--- src/rtl/wbm_cmd_engine.sv ---
// WISHBONE classic master: one valid/ready command becomes one WB read/write cycle and one response.
// Latency: cyc/stb rise 1 cycle after the accept edge; the response is registered on the terminating edge.
// Backpressure: cmd_ready_o is low from accept until the response is consumed (rsp_valid_o & rsp_ready_i).
// Optional retry on wb_rty_i is enabled by defining WBM_CMD_RETRY_EN.
module wbm_cmd_engine #(
  parameter int ADDRESS_WIDTH  = 16,
  parameter int DATA_WIDTH     = 32,
  parameter int TIMEOUT_CYCLES = 255,
  parameter int MAX_RETRY      = 3
) (
  input  logic                      clk_i,
  input  logic                      rst_n_i,
  input  logic                      cmd_valid_i,
  output logic                      cmd_ready_o,
  input  logic                      cmd_we_i,
  input  logic [ADDRESS_WIDTH-1:0]  cmd_adr_i,
  input  logic [DATA_WIDTH-1:0]     cmd_dat_i,
  input  logic [DATA_WIDTH/8-1:0]   cmd_sel_i,
  output logic                      rsp_valid_o,
  input  logic                      rsp_ready_i,
  output logic [DATA_WIDTH-1:0]     rsp_dat_o,
  output logic [1:0]                rsp_status_o,
  output logic                      busy_o,
  output logic                      wb_cyc_o,
  output logic                      wb_stb_o,
  output logic                      wb_we_o,
  output logic [ADDRESS_WIDTH-1:0]  wb_adr_o,
  output logic [DATA_WIDTH-1:0]     wb_dat_o,
  output logic [DATA_WIDTH/8-1:0]   wb_sel_o,
  input  logic [DATA_WIDTH-1:0]     wb_dat_i,
  input  logic                      wb_ack_i,
  input  logic                      wb_err_i,
  input  logic                      wb_rty_i
);

  localparam int SEL_WIDTH = DATA_WIDTH / 8;
  localparam int TO_WIDTH  = (TIMEOUT_CYCLES > 1) ? $clog2(TIMEOUT_CYCLES) : 1;

  localparam logic [1:0] STATUS_ACK     = 2'b00;
  localparam logic [1:0] STATUS_ERR     = 2'b01;
  localparam logic [1:0] STATUS_TIMEOUT = 2'b10;
  localparam logic [1:0] STATUS_RETRY   = 2'b11;

  typedef enum logic [1:0] {
    ST_IDLE  = 2'd0,
    ST_CYCLE = 2'd1,
    ST_GAP   = 2'd2,
    ST_RESP  = 2'd3
  } state_t;

  state_t                     state_q, state_d;
  logic                       accept;
  logic                       timeout_hit;
  logic [1:0]                 status_d;
  logic                       retry_take;
  logic [TO_WIDTH-1:0]        to_cnt_q;

  // latched command, kept across retries while the bus itself is driven quiet
  logic                       we_q;
  logic [ADDRESS_WIDTH-1:0]   adr_q;
  logic [DATA_WIDTH-1:0]      dat_q;
  logic [SEL_WIDTH-1:0]       sel_q;

  // next values of the registered outputs
  logic                       in_cycle_d;
  logic                       we_d;
  logic [ADDRESS_WIDTH-1:0]   adr_d;
  logic [DATA_WIDTH-1:0]      dat_d;
  logic [SEL_WIDTH-1:0]       sel_d;
  logic [DATA_WIDTH-1:0]      rsp_dat_d;

`ifdef WBM_CMD_RETRY_EN
  localparam int RTY_WIDTH = (MAX_RETRY > 0) ? $clog2(MAX_RETRY + 1) : 1;
  logic [RTY_WIDTH-1:0]       rty_cnt_q;
  logic                       rty_limit;
  assign rty_limit = (rty_cnt_q == RTY_WIDTH'(MAX_RETRY));
`else
  localparam int unused_max_retry = MAX_RETRY;
  logic                       unused_rty;
  assign unused_rty = wb_rty_i;
`endif

  assign accept      = (state_q == ST_IDLE) && cmd_valid_i && cmd_ready_o;
  assign timeout_hit = (TIMEOUT_CYCLES != 0) && (to_cnt_q == TO_WIDTH'(TIMEOUT_CYCLES - 1));

  // state, command latch, counters and all registered outputs
  always_ff @(posedge clk_i or negedge rst_n_i) begin
    if (!rst_n_i) begin
      state_q      <= ST_IDLE;
      to_cnt_q     <= '0;
      we_q         <= 1'b0;
      adr_q        <= '0;
      dat_q        <= '0;
      sel_q        <= '0;
      cmd_ready_o  <= 1'b0;
      busy_o       <= 1'b0;
      rsp_valid_o  <= 1'b0;
      rsp_dat_o    <= '0;
      rsp_status_o <= 2'b00;
      wb_cyc_o     <= 1'b0;
      wb_stb_o     <= 1'b0;
      wb_we_o      <= 1'b0;
      wb_adr_o     <= '0;
      wb_dat_o     <= '0;
      wb_sel_o     <= '0;
`ifdef WBM_CMD_RETRY_EN
      rty_cnt_q    <= '0;
`endif
    end else begin
      state_q     <= state_d;
      cmd_ready_o <= (state_d == ST_IDLE);
      busy_o      <= (state_d != ST_IDLE);
      rsp_valid_o <= (state_d == ST_RESP);
      wb_cyc_o    <= in_cycle_d;
      wb_stb_o    <= in_cycle_d;
      wb_we_o     <= we_d;
      wb_adr_o    <= adr_d;
      wb_dat_o    <= dat_d;
      wb_sel_o    <= sel_d;
      if (accept) begin
        we_q  <= cmd_we_i;
        adr_q <= cmd_adr_i;
        dat_q <= cmd_dat_i;
        sel_q <= cmd_sel_i;
      end
      if (in_cycle_d && (state_q != ST_CYCLE)) begin
        to_cnt_q <= '0;
      end else if ((state_q == ST_CYCLE) && (TIMEOUT_CYCLES != 0)) begin
        to_cnt_q <= to_cnt_q + TO_WIDTH'(1);
      end
      if ((state_q == ST_CYCLE) && (state_d == ST_RESP)) begin
        rsp_status_o <= status_d;
        rsp_dat_o    <= rsp_dat_d;
      end
`ifdef WBM_CMD_RETRY_EN
      if (accept) begin
        rty_cnt_q <= '0;
      end else if (retry_take) begin
        rty_cnt_q <= rty_cnt_q + RTY_WIDTH'(1);
      end
`endif
    end
  end

  // next state and termination status; ack > err > rty > timeout
  always_comb begin
    state_d    = state_q;
    status_d   = STATUS_ACK;
    retry_take = 1'b0;
    case (state_q)
      ST_IDLE: begin
        if (accept) state_d = ST_CYCLE;
      end
      ST_CYCLE: begin
        if (wb_ack_i) begin
          state_d  = ST_RESP;
          status_d = STATUS_ACK;
        end else if (wb_err_i) begin
          state_d  = ST_RESP;
          status_d = STATUS_ERR;
`ifdef WBM_CMD_RETRY_EN
        end else if (wb_rty_i) begin
          if (rty_limit) begin
            state_d  = ST_RESP;
            status_d = STATUS_RETRY;
          end else begin
            state_d    = ST_GAP;
            retry_take = 1'b1;
          end
`endif
        end else if (timeout_hit) begin
          state_d  = ST_RESP;
          status_d = STATUS_TIMEOUT;
        end
      end
      ST_GAP: begin
        state_d = ST_CYCLE;
      end
      ST_RESP: begin
        if (rsp_ready_i) state_d = ST_IDLE;
      end
      default: state_d = ST_IDLE;
    endcase
  end

  // next bus drive and response data; bus fields read zero whenever cyc is low
  always_comb begin
    in_cycle_d = (state_d == ST_CYCLE);
    we_d       = in_cycle_d && (accept ? cmd_we_i : we_q);
    adr_d      = in_cycle_d ? (accept ? cmd_adr_i : adr_q) : '0;
    dat_d      = in_cycle_d ? (accept ? cmd_dat_i : dat_q) : '0;
    sel_d      = in_cycle_d ? (accept ? cmd_sel_i : sel_q) : '0;
    rsp_dat_d  = ((status_d == STATUS_ACK) && !we_q) ? wb_dat_i : '0;
  end

endmodule

--- config.mk ---
export PLATFORM = asap7
export DESIGN_NAME = wbm_cmd_engine
export DESIGN_NICKNAME = d
export VERILOG_FILES = /design/src/rtl/wbm_cmd_engine.sv
export SDC_FILE = /design/constraint.sdc
export NUM_CORES = 1
export LEC_CHECK = 0
export BUFFER_PORTS_ARGS = -buffer_cell BUFx4_ASAP7_75t_R
export CORE_UTILIZATION = 50
export CORNER = WC
export DETAILED_ROUTE_END_ITERATION = 7
export PLACE_DENSITY_LB_ADDON = 0.15
export SLEW_MARGIN = 20
export SYNTH_ARGS = -nofsm -noshare
export SYNTH_HDL_FRONTEND = slang
export SYNTH_SLANG_ARGS = --single-unit
--- constraint.sdc ---
# times in ps, capacitances in fF
create_clock -name clk_i -period 510 [get_ports clk_i]
set_input_delay 102 -clock clk_i [delete_from_list [all_inputs] [get_ports clk_i]]
set_output_delay 102 -clock clk_i [all_outputs]
set_load 1 [all_outputs]
# ---- Word level (Yosys, flattened, before mapping)
# Index checks and enable logic that the tools add are counted.
dict set report word_totals {
  register_bits 154
  out_inout_bits 92
  word_cells 56
}
dict set report classes {
  n_addsub 1
  eq_ne 7
  mux 20
  reduce_logical 12
}
# cell n
set op_table {}
lappend op_table {{2-to-1 mux 32 bit} 3}
lappend op_table {{2-to-1 mux 16 bit} 2}
lappend op_table {{2-to-1 mux 2 bit} 9}
lappend op_table {{2-to-1 mux 8 bit} 2}
lappend op_table {{adder 8 x 1 -> 8 bit (second input constant)} 1}
lappend op_table {{equality test 8 bit (second input constant)} 1}
lappend op_table {{2-to-1 mux 4 bit} 2}
lappend op_table {{case mux 2 bit (4 select lines)} 1}
lappend op_table {{equality test 2 bit (second input constant)} 3}
lappend op_table {{logical AND 1 bit} 6}
lappend op_table {{zero test 2 bit} 3}
lappend op_table {{equality test 2 x 1 -> 1 bit (second input constant)} 2}
lappend op_table {{nonzero test 2 bit} 2}
lappend op_table {{inequality test 2 x 1 -> 1 bit (second input constant)} 1}
lappend op_table {{zero test 1 bit} 1}
lappend op_table {{2-to-1 mux 1 bit} 1}

# ---- Depth between registers and ports, before layout
# Gate-level depths: netlist of run 1.
dict set report logic_depth {
  ltp_word 8
  mapped_depth 8
}

# ---- Worst setup path after synthesis of run 1
# No wires, ideal clock.
dict set report synth_path {
  path_type {register -> register}
  startpoint {reg to_cnt_q[6]}
  endpoint {reg wb_adr_o[0]}
  setup_time_ps 10.9
  arrival_time_ps 455.2
  required_ps 499.1
  path_slack_ps 43.9
  stages_incl_launch_ff 8
  synth_period_minus_slack_ps 466.1
  path_cell_list {DFFASRHQNx1 > OR4x1 > OR5x1 > AO32x1 > BUFx6f > BUFx6f > OA211x2 > BUFx3}
}
dict set report synth_between {
  elab_chain_len 7
}
# element line
set synth_lines {}
lappend synth_lines {{start: declaration} 56} ;# logic [TO_WIDTH-1:0] to_cnt_q;
lappend synth_lines {{start signal: assignment} 129} ;# to_cnt_q <= to_cnt_q + TO_WIDTH'(1);
lappend synth_lines {{equality test 8 bit} 84} ;# assign timeout_hit = (TIMEOUT_CYCLES != 0) && (to_cnt_q == TO_WIDTH'(TIMEOUT_CYCLES - 1));
lappend synth_lines {{2-to-1 mux 2 bit} 171} ;# end else if (timeout_hit) begin
lappend synth_lines {{2-to-1 mux 2 bit} 158} ;# end else if (wb_err_i) begin
lappend synth_lines {{2-to-1 mux 2 bit} 155} ;# if (wb_ack_i) begin
lappend synth_lines {{case mux 2 bit (4 select lines)} 150} ;# case (state_q)
lappend synth_lines {{equality test 2 x 1 -> 1 bit} 188} ;# in_cycle_d = (state_d == ST_CYCLE);
lappend synth_lines {{2-to-1 mux 16 bit} 190} ;# adr_d = in_cycle_d ? (accept ? cmd_adr_i : adr_q) : '0;
lappend synth_lines {{named net adr_d[0]} 67} ;# logic [ADDRESS_WIDTH-1:0] adr_d;
lappend synth_lines {{end signal: assignment} 117} ;# wb_adr_o <= adr_d;
lappend synth_lines {{end: declaration} 27} ;# output logic [ADDRESS_WIDTH-1:0] wb_adr_o,
# The timed path passes the listed nets, and every way through them passes these cells.
# A chain may end at the register's enable or synchronous reset.

# ---- Worst setup path in the final report of run 1
dict set report layout_path {
  startpoint {reg to_cnt_q[7]}
  endpoint {reg wb_dat_o[19]}
}
dict set report layout_between {
  elab_chain_len 7
}
# element line
set layout_lines {}
lappend layout_lines {{equality test 8 bit} 84}
lappend layout_lines {{2-to-1 mux 2 bit} 171}
lappend layout_lines {{2-to-1 mux 2 bit} 158}
lappend layout_lines {{2-to-1 mux 2 bit} 155}
lappend layout_lines {{case mux 2 bit (4 select lines)} 150}
lappend layout_lines {{equality test 2 x 1 -> 1 bit} 188}
lappend layout_lines {{2-to-1 mux 32 bit} 191} ;# dat_d = in_cycle_d ? (accept ? cmd_dat_i : dat_q) : '0;
lappend layout_lines {{end signal: assignment} 118} ;# wb_dat_o <= dat_d;
lappend layout_lines {{end: declaration} 28} ;# output logic [DATA_WIDTH-1:0] wb_dat_o,
# No other way between the ends.

==> results of run 1 <==
==> state kept, by name, summed over array words and instances, names as in the netlist <==
register      flops
cmd_ready_o       1
wb_stb_o          1
we_q              1
busy_o            1
rsp_status_o      2
dat_q            32
to_cnt_q          8
wb_adr_o         16
wb_sel_o          4
sel_q             4
rsp_dat_o        32
wb_dat_o         32
rsp_valid_o       1
adr_q            16
wb_we_o           1
==> cells in the final DEF, fill, tap and decap left out, types with 4 or more instances in the layout <==
| cell type | Yosys | routed |
|---|---|---|
| AOI211x1 | 5 | 5 |
| INVx4 | 0 | 4 |
| BUFx2 | 35 | 12 |
| INVx1 | 153 | 153 |
| TIEHIx1 | 1 | 152 |
| AO221x1 | 32 | 32 |
| AO21x1 | 8 | 8 |
| BUFx6f | 5 | 5 |
| AND2x2 | 34 | 34 |
| DFFASRHQNx1 | 152 | 152 |
| OR3x1 | 7 | 7 |
| BUFx4 | 0 | 182 |
| OR2x2 | 56 | 56 |
| OA21x2 | 55 | 55 |
| OAI21x1 | 4 | 4 |
| OA211x2 | 55 | 55 |
| BUFx10 | 0 | 19 |
| AND3x1 | 5 | 5 |
==> cell type report <==
| type | instances | area [um2] |
|---|---|---|
| timing repair buffer | 202 | 20.9 |
| clock buffer | 22 | 4.23 |
| clock inverter | 9 | 0.773 |
| inverter | 154 | 6.75 |
| tap | 104 | 3.03 |
| fill | 1049 | 70.1 |
| multi-input combinational | 276 | 29.3 |
| tie | 152 | 6.65 |
| sequential | 152 | 57.6 |
==> metrics by stage <==
stage	total power, mW	std cells	hold slack (ps)	setup slack, ps	area (um2)
2_1_floorplan	0.831	825	73.8	43.9	108
3_3_place_gp	0.930	1036	86.5	51.7	123
3_5_place_dp	0.939	1036	89.0	48.3	123
4_1_cts	1.19	1067	5.79	42.3	128
5_1_grt	1.22	1071	3.90	31.5	129
6_report	1.18	1071	11.3	39.4	129
==> cells by family after synthesis <==
kind of cell           after synthesis  synth area share
XOR/XNOR                             1           0.00158
AND/OR/NAND/NOR                    113            0.0984
flip-flops                         152             0.567
buffers and inverters              245             0.144
AO/OA/AOI/OAI                      162             0.188
other                                1          0.000430
==> worst max-delay path, cell delays in order (launching register included) <==
cell and delay (ps):
DFFASRHQNx1 106, OR4x1 65, OR5x1 91, AO32x2 67, BUFx2 56, OA211x2 69
==> power by group <==
part / switching, mW / internal [mW] / total (mW)
registers: 0.0388 / 0.420 / 0.459
clock network: 0.105 / 0.140 / 0.246
logic: 0.205 / 0.270 / 0.476
total: 0.350 / 0.830 / 1.18
==> metal layers <==
metal | up-vias | global-route usage
M1 | 2513 | -
M2 | 3731 | 0.215
M3 | 529 | 0.190
M4 | 115 | 0.0332
M5 | 0 | 0.0345
M6 | 0 | 0
M7 | - | 0
==> final timing paths <==
check / from / to / slack (ps) / cells after the start
worst max register to register: to_cnt_q[7] / wb_dat_o[19] / 39 / 5
max in group asynchronous: rst_n_i / dat_q[24] / 376 / 4
worst max-delay path: to_cnt_q[7] / wb_dat_o[19] / 39 / 5
worst min-delay path: rsp_ready_i / rsp_valid_o / 11 / 2
min in group asynchronous: rst_n_i / rsp_dat_o[31] / 27 / 3
worst min register to register: to_cnt_q[7] / to_cnt_q[7] / 89 / 1
==> results.yml, run 1 <==
place:
  dp_hpwl_um: 1430
  gp_congestion: 0.550
  io_buffer_count: 182
timing:
  finalHoldViolations: 0
  finalCritPeriodShare: 0.923
  tightest_slew_ps: 214
  setup-tns-final_ps: 0
  fmax_ghz: 2.13
  post-route-min-period_ps: 471
  maxSlewViolCount: 0
  maxSlewHeadroom: 0.330
  grt_setup_unrepaired: "false"
  setup_violations: 0
  skew_ps: 7.71
global_routing:
  grt_pass1_wl_um: 3270
  grt_remaining_overflow: 0
  grt_max_degree: 105
  grt_pass1_vias: 6560
  grt_usage: 0.0959
clock_network:
  clk_latency_ps: 123
  clk_path_buf_depth: 2
  cts_setup_buffers: 0
  numCtsBuffers: 17
  cts_tree: "built"
  cts_root_buffer: "BUFx4"
  cts_hold_buf: 0
  ctsHtreeMaxLevel: 4
  clkSinkCount: 152
  cts_repair_resize_count: 0
  clkTransAtPathRegs_ps: 22
setup_path:
  worst-path-max-fanout: 16
  critPathKind: "reg -> reg"
  cp-end-kind: "flip-flop"
  cp.arrival_ps: 580
  start_kind: "flip-flop"
  required_ps: 619
synth:
  synth_common_cells: "INVx1 (153), DFFASRHQNx1 (152), OR2x2 (56)"
  async_flop_share: 1.00
  synth_most_common_cell: "INVx1"
  yosys_register_bits: 152
  netlist_area_um2: 102
  synth_seq_area_share: 0.567
  yosysTopAreaCellShare: 0.567
  yosysTopAreaCell: "DFFASRHQNx1"
  synthTopCellsByArea: "DFFASRHQNx1 (57%), INVx1 (6.6%), OA211x2 (6.3%)"
  synth_cells: 674
  yosys_warnings: 1
  synth_ff_type: "DFFASRHQNx1"
  postSynthAreaPerCell_um2: 0.151
  ys_types: 26
floorplan:
  initial_core_util: 0.510
  fp.coreArea_um2: 199
  rows: 52
  die-area_um2: 264
  die_h_um: 16.3
  ioPinCount: 184
  die_x_um: 16.3
drt:
  top_layer: "M5"
  wl_per_cell_um: 1.92
  viasPerCell: 6.43
  routed_wl_um: 2050
  vias: 6888
  routedLengthm2_um: 708
  dr.pass1.iters: 4
  drt_iter0_markers: 249
  route.m4.wl_um: 239
  drc: 0
  ant_nets: 0
  wl_m3_um: 1010
status:
  status: "complete, no violations"
run:
  drv_cap: 0
cells_and_area:
  syn_to_final_growth_pct: 27.2
  finish.net_count: 1047
  fin_util: 0.648
  diodes: 0
  drive_above_1_share: 0.451
power:
  powerDensity_nw_per_um2: 9140
  vdd_ir_drop_max_v: 0.00255
  leakage_nw: 1450
worst_hold_path:
  hp-class: "in -> reg"
Note: power is estimated with default switching activity, not from simulation.
==> run 2, diff against run 1 <==
--- a/config.mk
+++ b/config.mk
@@ -5,6 +5,7 @@
 export SDC_FILE = /design/constraint.sdc
 export NUM_CORES = 1
 export LEC_CHECK = 0
+export ABC_AREA = 1
 export BUFFER_PORTS_ARGS = -buffer_cell BUFx4_ASAP7_75t_R
 export CORE_UTILIZATION = 50
 export CORNER = WC
==> run 2 against run 1 <==
Against the previous run: synthesized cell count is 6.2% higher; first-iteration DRC count is 29% lower; die area is 4.5% higher; register-to-register slack better by 26 ps; combinational power is 44% higher; final area is 6.7% higher; largest cell class unchanged.
==> results.yml, run 2 <==
status:
  status: "complete, no violations"
clock_network:
  clk_latency_ps: 122
  cts_root_buffer: "BUFx4"
  clkTransAtPathRegs_ps: 23
  ctsHtreeMaxLevel: 4
  clk_path_buf_depth: 2
  clkSinkCount: 152
  cts_setup_buffers: 0
  numCtsBuffers: 17
  cts_tree: "built"
  cts_repair_resize_count: 0
setup_path:
  r2r-start: "busy_o"
  critPathLaunch: "busy_o"
  crit_family: "simple AND/OR/NAND/NOR gates"
  crit_chain: "NOR2x2 -> NAND2x2 -> NAND2x1 -> AOI21x1 -> BUFx6f -> NAND2x1 -> OAI21x1"
  worst-path-max-fanout: 32
  cpMostUsedCell: "NAND2x1"
  path_buf_inv: 1
  timing.rr.end: "rsp_dat_o[19]"
  r2r_cells: 7
  cp.arrival_ps: 528
  cp-end-kind: "flip-flop"
  critPathKind: "reg -> reg"
  worstSetupEndpoint: "rsp_dat_o[19]"
  r2r_slack_ps: 65
  required_ps: 593
  start_kind: "flip-flop"
  critPathMaxStageDelay_ps: 128
  crit_cells: 7
  slowest_stage: "DFFASRHQNx1"
synth:
  synth_cells: 716
  synth_seq_area_share: 0.539
  yosysTopAreaCell: "DFFASRHQNx1"
  yosys_register_bits: 152
  yosysTopAreaCellShare: 0.539
  synthTopCellsByArea: "DFFASRHQNx1 (54%), INVx1 (8.4%), NOR3x1 (6.9%)"
  async_flop_share: 1.00
  synth_ff_type: "DFFASRHQNx1"
  synth_most_common_cell: "INVx1"
  yosys_warnings: 1
  synth_common_cells: "INVx1 (205), DFFASRHQNx1 (152), NAND2x1 (72)"
  postSynthAreaPerCell_um2: 0.149
  netlist_area_um2: 107
  ys_types: 28
cells_and_area:
  finish.net_count: 1141
  stdcell_count: 1167
  final_cell_mix: "INVx1 (205), BUFx4 (182), DFFASRHQNx1 (152), TIEHIx1 (152), NAND2x1 (72)"
  drive_above_1_share: 0.293
  reg.largest.list: "dat_q (32), rsp_dat_o (32), wb_dat_o (32)"
  diodes: 0
  final_common_cell: "INVx1"
  syn_to_final_growth_pct: 29.0
drt:
  dr.pass1.iters: 4
  route.m4.wl_um: 190
  wl_m3_um: 904
  drt_iter0_markers: 178
  wl_per_cell_um: 1.65
  routed_wl_um: 1930
  routedLengthm2_um: 743
  viasPerCell: 5.87
  drc: 0
  ant_nets: 0
  vias: 6855
place:
  gp_congestion: 0.536
  io_buffer_count: 182
  pre_cts_ws_ps: 48.8
  dp_hpwl_um: 1400
  place_inst: 1135
timing:
  maxSlewViolCount: 0
  tightest_slew_ps: 246
  fin_ws_ps: 65.3
  skew_ps: 7.74
  fmax_ghz: 2.25
  post-route-min-period_ps: 445
  finalHoldViolations: 0
  grt_setup_unrepaired: "false"
  maxSlewHeadroom: 0.232
  setup-tns-final_ps: 0
  holdWs_ps: 10.5
  setup_violations: 0
  finalCritPeriodShare: 0.872
power:
  powerDensity_nw_per_um2: 9960
  leakage_nw: 1330
  vdd_ir_drop_max_v: 0.00516
  total_power_mw: 1.37
global_routing:
  grt_pass1_wl_um: 3180
  grt_usage: 0.0884
  grt_pass1_vias: 6448
  grt_max_degree: 70
  grt_remaining_overflow: 0
run:
  drv_cap: 0
floorplan:
  die-area_um2: 276
  fp.coreArea_um2: 209
  die_x_um: 16.6
  rows: 53
  ioPinCount: 184
  die_h_um: 16.6
  initial_core_util: 0.512
worst_hold_path:
  hp-class: "in -> async"
## run 2: timing repair
item | CTS | global route
endpoints found under the hold margin | 8 | 0
hold buffers | 1 | 0
setup endpoints to repair | 0 | 0
## run 2: per-stage QoR
step	utilization	area, um2
after global placement	0.637	133
after floorplan	-	113
after CTS	0.661	138
after detailed placement	0.637	133
final	0.661	138
after global routing	0.661	138
## run 2: how the worst min path moves through the flow
| stage | endpoint | depth (start not counted) |
|---|---|---|
| 2_1_floorplan | adr_q[0] | 0 |
| 3_3_place_gp | to_cnt_q[6] | 1 |
| 3_5_place_dp | to_cnt_q[6] | 1 |
| 4_1_cts | rsp_dat_o[21] | 2 |
| 5_1_grt | rsp_dat_o[28] | 2 |
| 6_report | rsp_dat_o[21] | 2 |
## run 2: where the power goes
part           leakage [nW]  switching, mW  internal [mW]  total [mW]
combinational           890          0.367          0.317       0.685
sequential              337         0.0352          0.410       0.445
clock                  98.3          0.104          0.140       0.244
total                  1330          0.507          0.866        1.37
## run 2: area by class of cell
| type | count | area, um2 |
|---|---|---|
| Clock inverter | 9 | 0.787 |
| Inverter | 209 | 9.26 |
| Tie cell | 152 | 6.65 |
| Multi-Input combinational cell | 316 | 35.6 |
| Fill cell | 1111 | 70.8 |
| Sequential cell | 152 | 57.6 |
| Timing Repair Buffer | 201 | 20.7 |
| Clock buffer | 22 | 4.20 |
| Tap cell | 106 | 3.09 |
## run 2: per-layer routing
metal | GRT usage | up-vias | share of wire
M1 | - | 2636 | -
M2 | 0.208 | 3714 | 0.38
M3 | 0.165 | 401 | 0.47
M4 | 0.0325 | 104 | 0.098
M5 | 0.0338 | 0 | 0.048
M6 | 0 | 0 | 0
M7 | 0 | - | 0
## run 2: worst register-to-register path, delay by kind of cell, from the launching register on
family,cells,stage delay [ps]
AO/OA/AOI/OAI,2,46
AND/OR/NAND/NOR,4,176
buffers and inverters,1,57
flip-flops,1,128
## run 2: cell families after synthesis
family	after synthesis	share of synthesized area
AND/OR/NAND/NOR	161	0.184
other	1	0.000409
XOR/XNOR	1	0.00150
AO/OA/AOI/OAI	154	0.148
buffers and inverters	247	0.127
flip-flops	152	0.539
==> run 3, diff against run 2 <==
--- a/config.mk
+++ b/config.mk
@@ -7,11 +7,11 @@
 export LEC_CHECK = 0
 export ABC_AREA = 1
 export BUFFER_PORTS_ARGS = -buffer_cell BUFx4_ASAP7_75t_R
-export CORE_UTILIZATION = 50
+export CORE_UTILIZATION = 45
 export CORNER = WC
 export DETAILED_ROUTE_END_ITERATION = 7
 export PLACE_DENSITY_LB_ADDON = 0.15
-export SLEW_MARGIN = 20
+export SETUP_SLACK_MARGIN = 30.0
 export SYNTH_ARGS = -nofsm -noshare
 export SYNTH_HDL_FRONTEND = slang
 export SYNTH_SLANG_ARGS = --single-unit
==> run 3 against run 2 <==
Against the previous run: first-iteration DRC count fell by 22%; global-route usage fell by 0.42 points; total power rose by 0.36%; largest power group unchanged.
==> results.yml, run 3 (synthesis gave the netlist of run 2 again) <==
timing:
  skew_ps: 8.87
  tightest_slew_ps: 176
  post-route-min-period_ps: 450
  setup-tns-final_ps: 0
  maxSlewHeadroom: 0.451
  fmax_ghz: 2.22
  fin_ws_ps: 60.1
  setup_violations: 0
  finalHoldViolations: 0
  maxSlewViolCount: 0
  finalCritPeriodShare: 0.882
  grt_setup_unrepaired: "false"
clock_network:
  clkTransAtPathRegs_ps: 24
  cts_root_buffer: "BUFx4"
  clk_latency_ps: 124
  clkSinkCount: 152
  cts_setup_buffers: 0
  cts_tree: "built"
  numCtsBuffers: 17
  clk_path_buf_depth: 2
  cts_repair_resize_count: 0
  ctsHtreeMaxLevel: 4
place:
  place_inst: 1141
  pre_cts_ws_ps: 49.1
  io_buffer_count: 182
  dp_hpwl_um: 1440
  gp_congestion: 0.527
  placed_area_um2: 133
cells_and_area:
  fillers: 1271
  register_area_um2: 57.6
  final_cell_mix: "INVx1 (205), BUFx4 (182), DFFASRHQNx1 (152), TIEHIx1 (152), NAND2x1 (72)"
  multi_input_area_um2: 35.6
  drive_above_1_share: 0.294
  syn_to_final_growth_pct: 29.6
  final_common_cell: "INVx1"
  reg.largest.list: "dat_q (32), rsp_dat_o (32), wb_dat_o (32)"
  finish.net_count: 1141
  stdcell_count: 1174
  stdcell_area_um2: 138
  diodes: 0
setup_path:
  worstSetupEndpoint: "rsp_dat_o[15]"
  critPathKind: "reg -> reg"
  timing.rr.end: "rsp_dat_o[15]"
  worst-path-max-fanout: 25
  cp.arrival_ps: 535
  critPathLaunch: "to_cnt_q[0]"
  r2r_slack_ps: 60
  r2r_cells: 8
  required_ps: 596
  r2r-start: "to_cnt_q[0]"
  cp-end-kind: "flip-flop"
  start_kind: "flip-flop"
worst_hold_path:
  hp-class: "in -> async"
drt:
  vias: 6815
  wl_m3_um: 957
  drt_iter0_markers: 138
  dr.pass1.iters: 4
  route.m4.wl_um: 212
  wl_per_cell_um: 1.71
  drc: 0
  routed_wl_um: 2010
  ant_nets: 0
  viasPerCell: 5.80
  routedLengthm2_um: 742
run:
  drv_cap: 0
floorplan:
  die_h_um: 17.4
  ioPinCount: 184
  rows: 56
  die-area_um2: 303
  initial_core_util: 0.461
  fp.coreArea_um2: 232
  die_x_um: 17.4
power:
  total_power_mw: 1.38
  powerDensity_nw_per_um2: 9960
  leakage_nw: 1330
  vdd_ir_drop_max_v: 0.00486
global_routing:
  grt_remaining_overflow: 0
  grt_pass1_vias: 6606
  grt_pass1_wl_um: 3250
  grt_max_degree: 54
  grt_usage: 0.0842
status:
  status: "complete, no violations"
-- run 3: where the power goes --
group | switching [mW] | internal (mW) | leakage [nW]
combinational | 0.370 | 0.319 | 897
sequential | 0.0347 | 0.409 | 337
clock | 0.111 | 0.134 | 98.1
-- run 3: per-stage QoR --
step                      utilization  hold WS [ps]
after floorplan                     -          73.8
after global placement          0.574          89.5
after detailed placement        0.574          90.2
after CTS                       0.597          8.49
after global routing            0.597         0.526
final                           0.597          7.27
-- run 3: routing by layer --
layer | share of wire | global-route usage
M2 | 0.37 | 0.187
M6 | 0 | 0
M3 | 0.48 | 0.163
M5 | 0.047 | 0.0297
M7 | 0 | 0
M4 | 0.11 | 0.0368
-- run 3: repair_timing --
action,4_1_cts,5_1_grt
endpoints found under the setup margin,0,0
hold endpoints to repair,49,0
hold buffers,1,0
-- run 3: worst min path at each step --
stage,slack [ps],endpoint,cells past startpoint
after floorplan,74,adr_q[0],0
after global placement,89,to_cnt_q[2],1
after detailed placement,90,to_cnt_q[2],1
after CTS,8,rsp_dat_o[16],2
after global routing,0.5,rsp_dat_o[16],2
final,7,rsp_dat_o[16],2
-- run 3: worst max-delay path, stage by stage, from the launching register on --
cell	delay, ps
DFFASRHQNx1	105
INVx2	33
NOR2x1	30
NAND2x1	31
NOR2x1	31
OAI21x1	31
BUFx3	86
NAND2x1	35
OAI21x1	18
-- run 3: area by class of cell --
type | instances | share of cell area
tie cells | 152 | 0.0480
inverters | 209 | 0.0669
clock buffers | 20 | 0.0281
flip-flops and latches | 152 | 0.416
multi-input cells | 316 | 0.257
well taps | 112 | 0.0236
clock inverters | 12 | 0.00969
repair buffers | 201 | 0.150
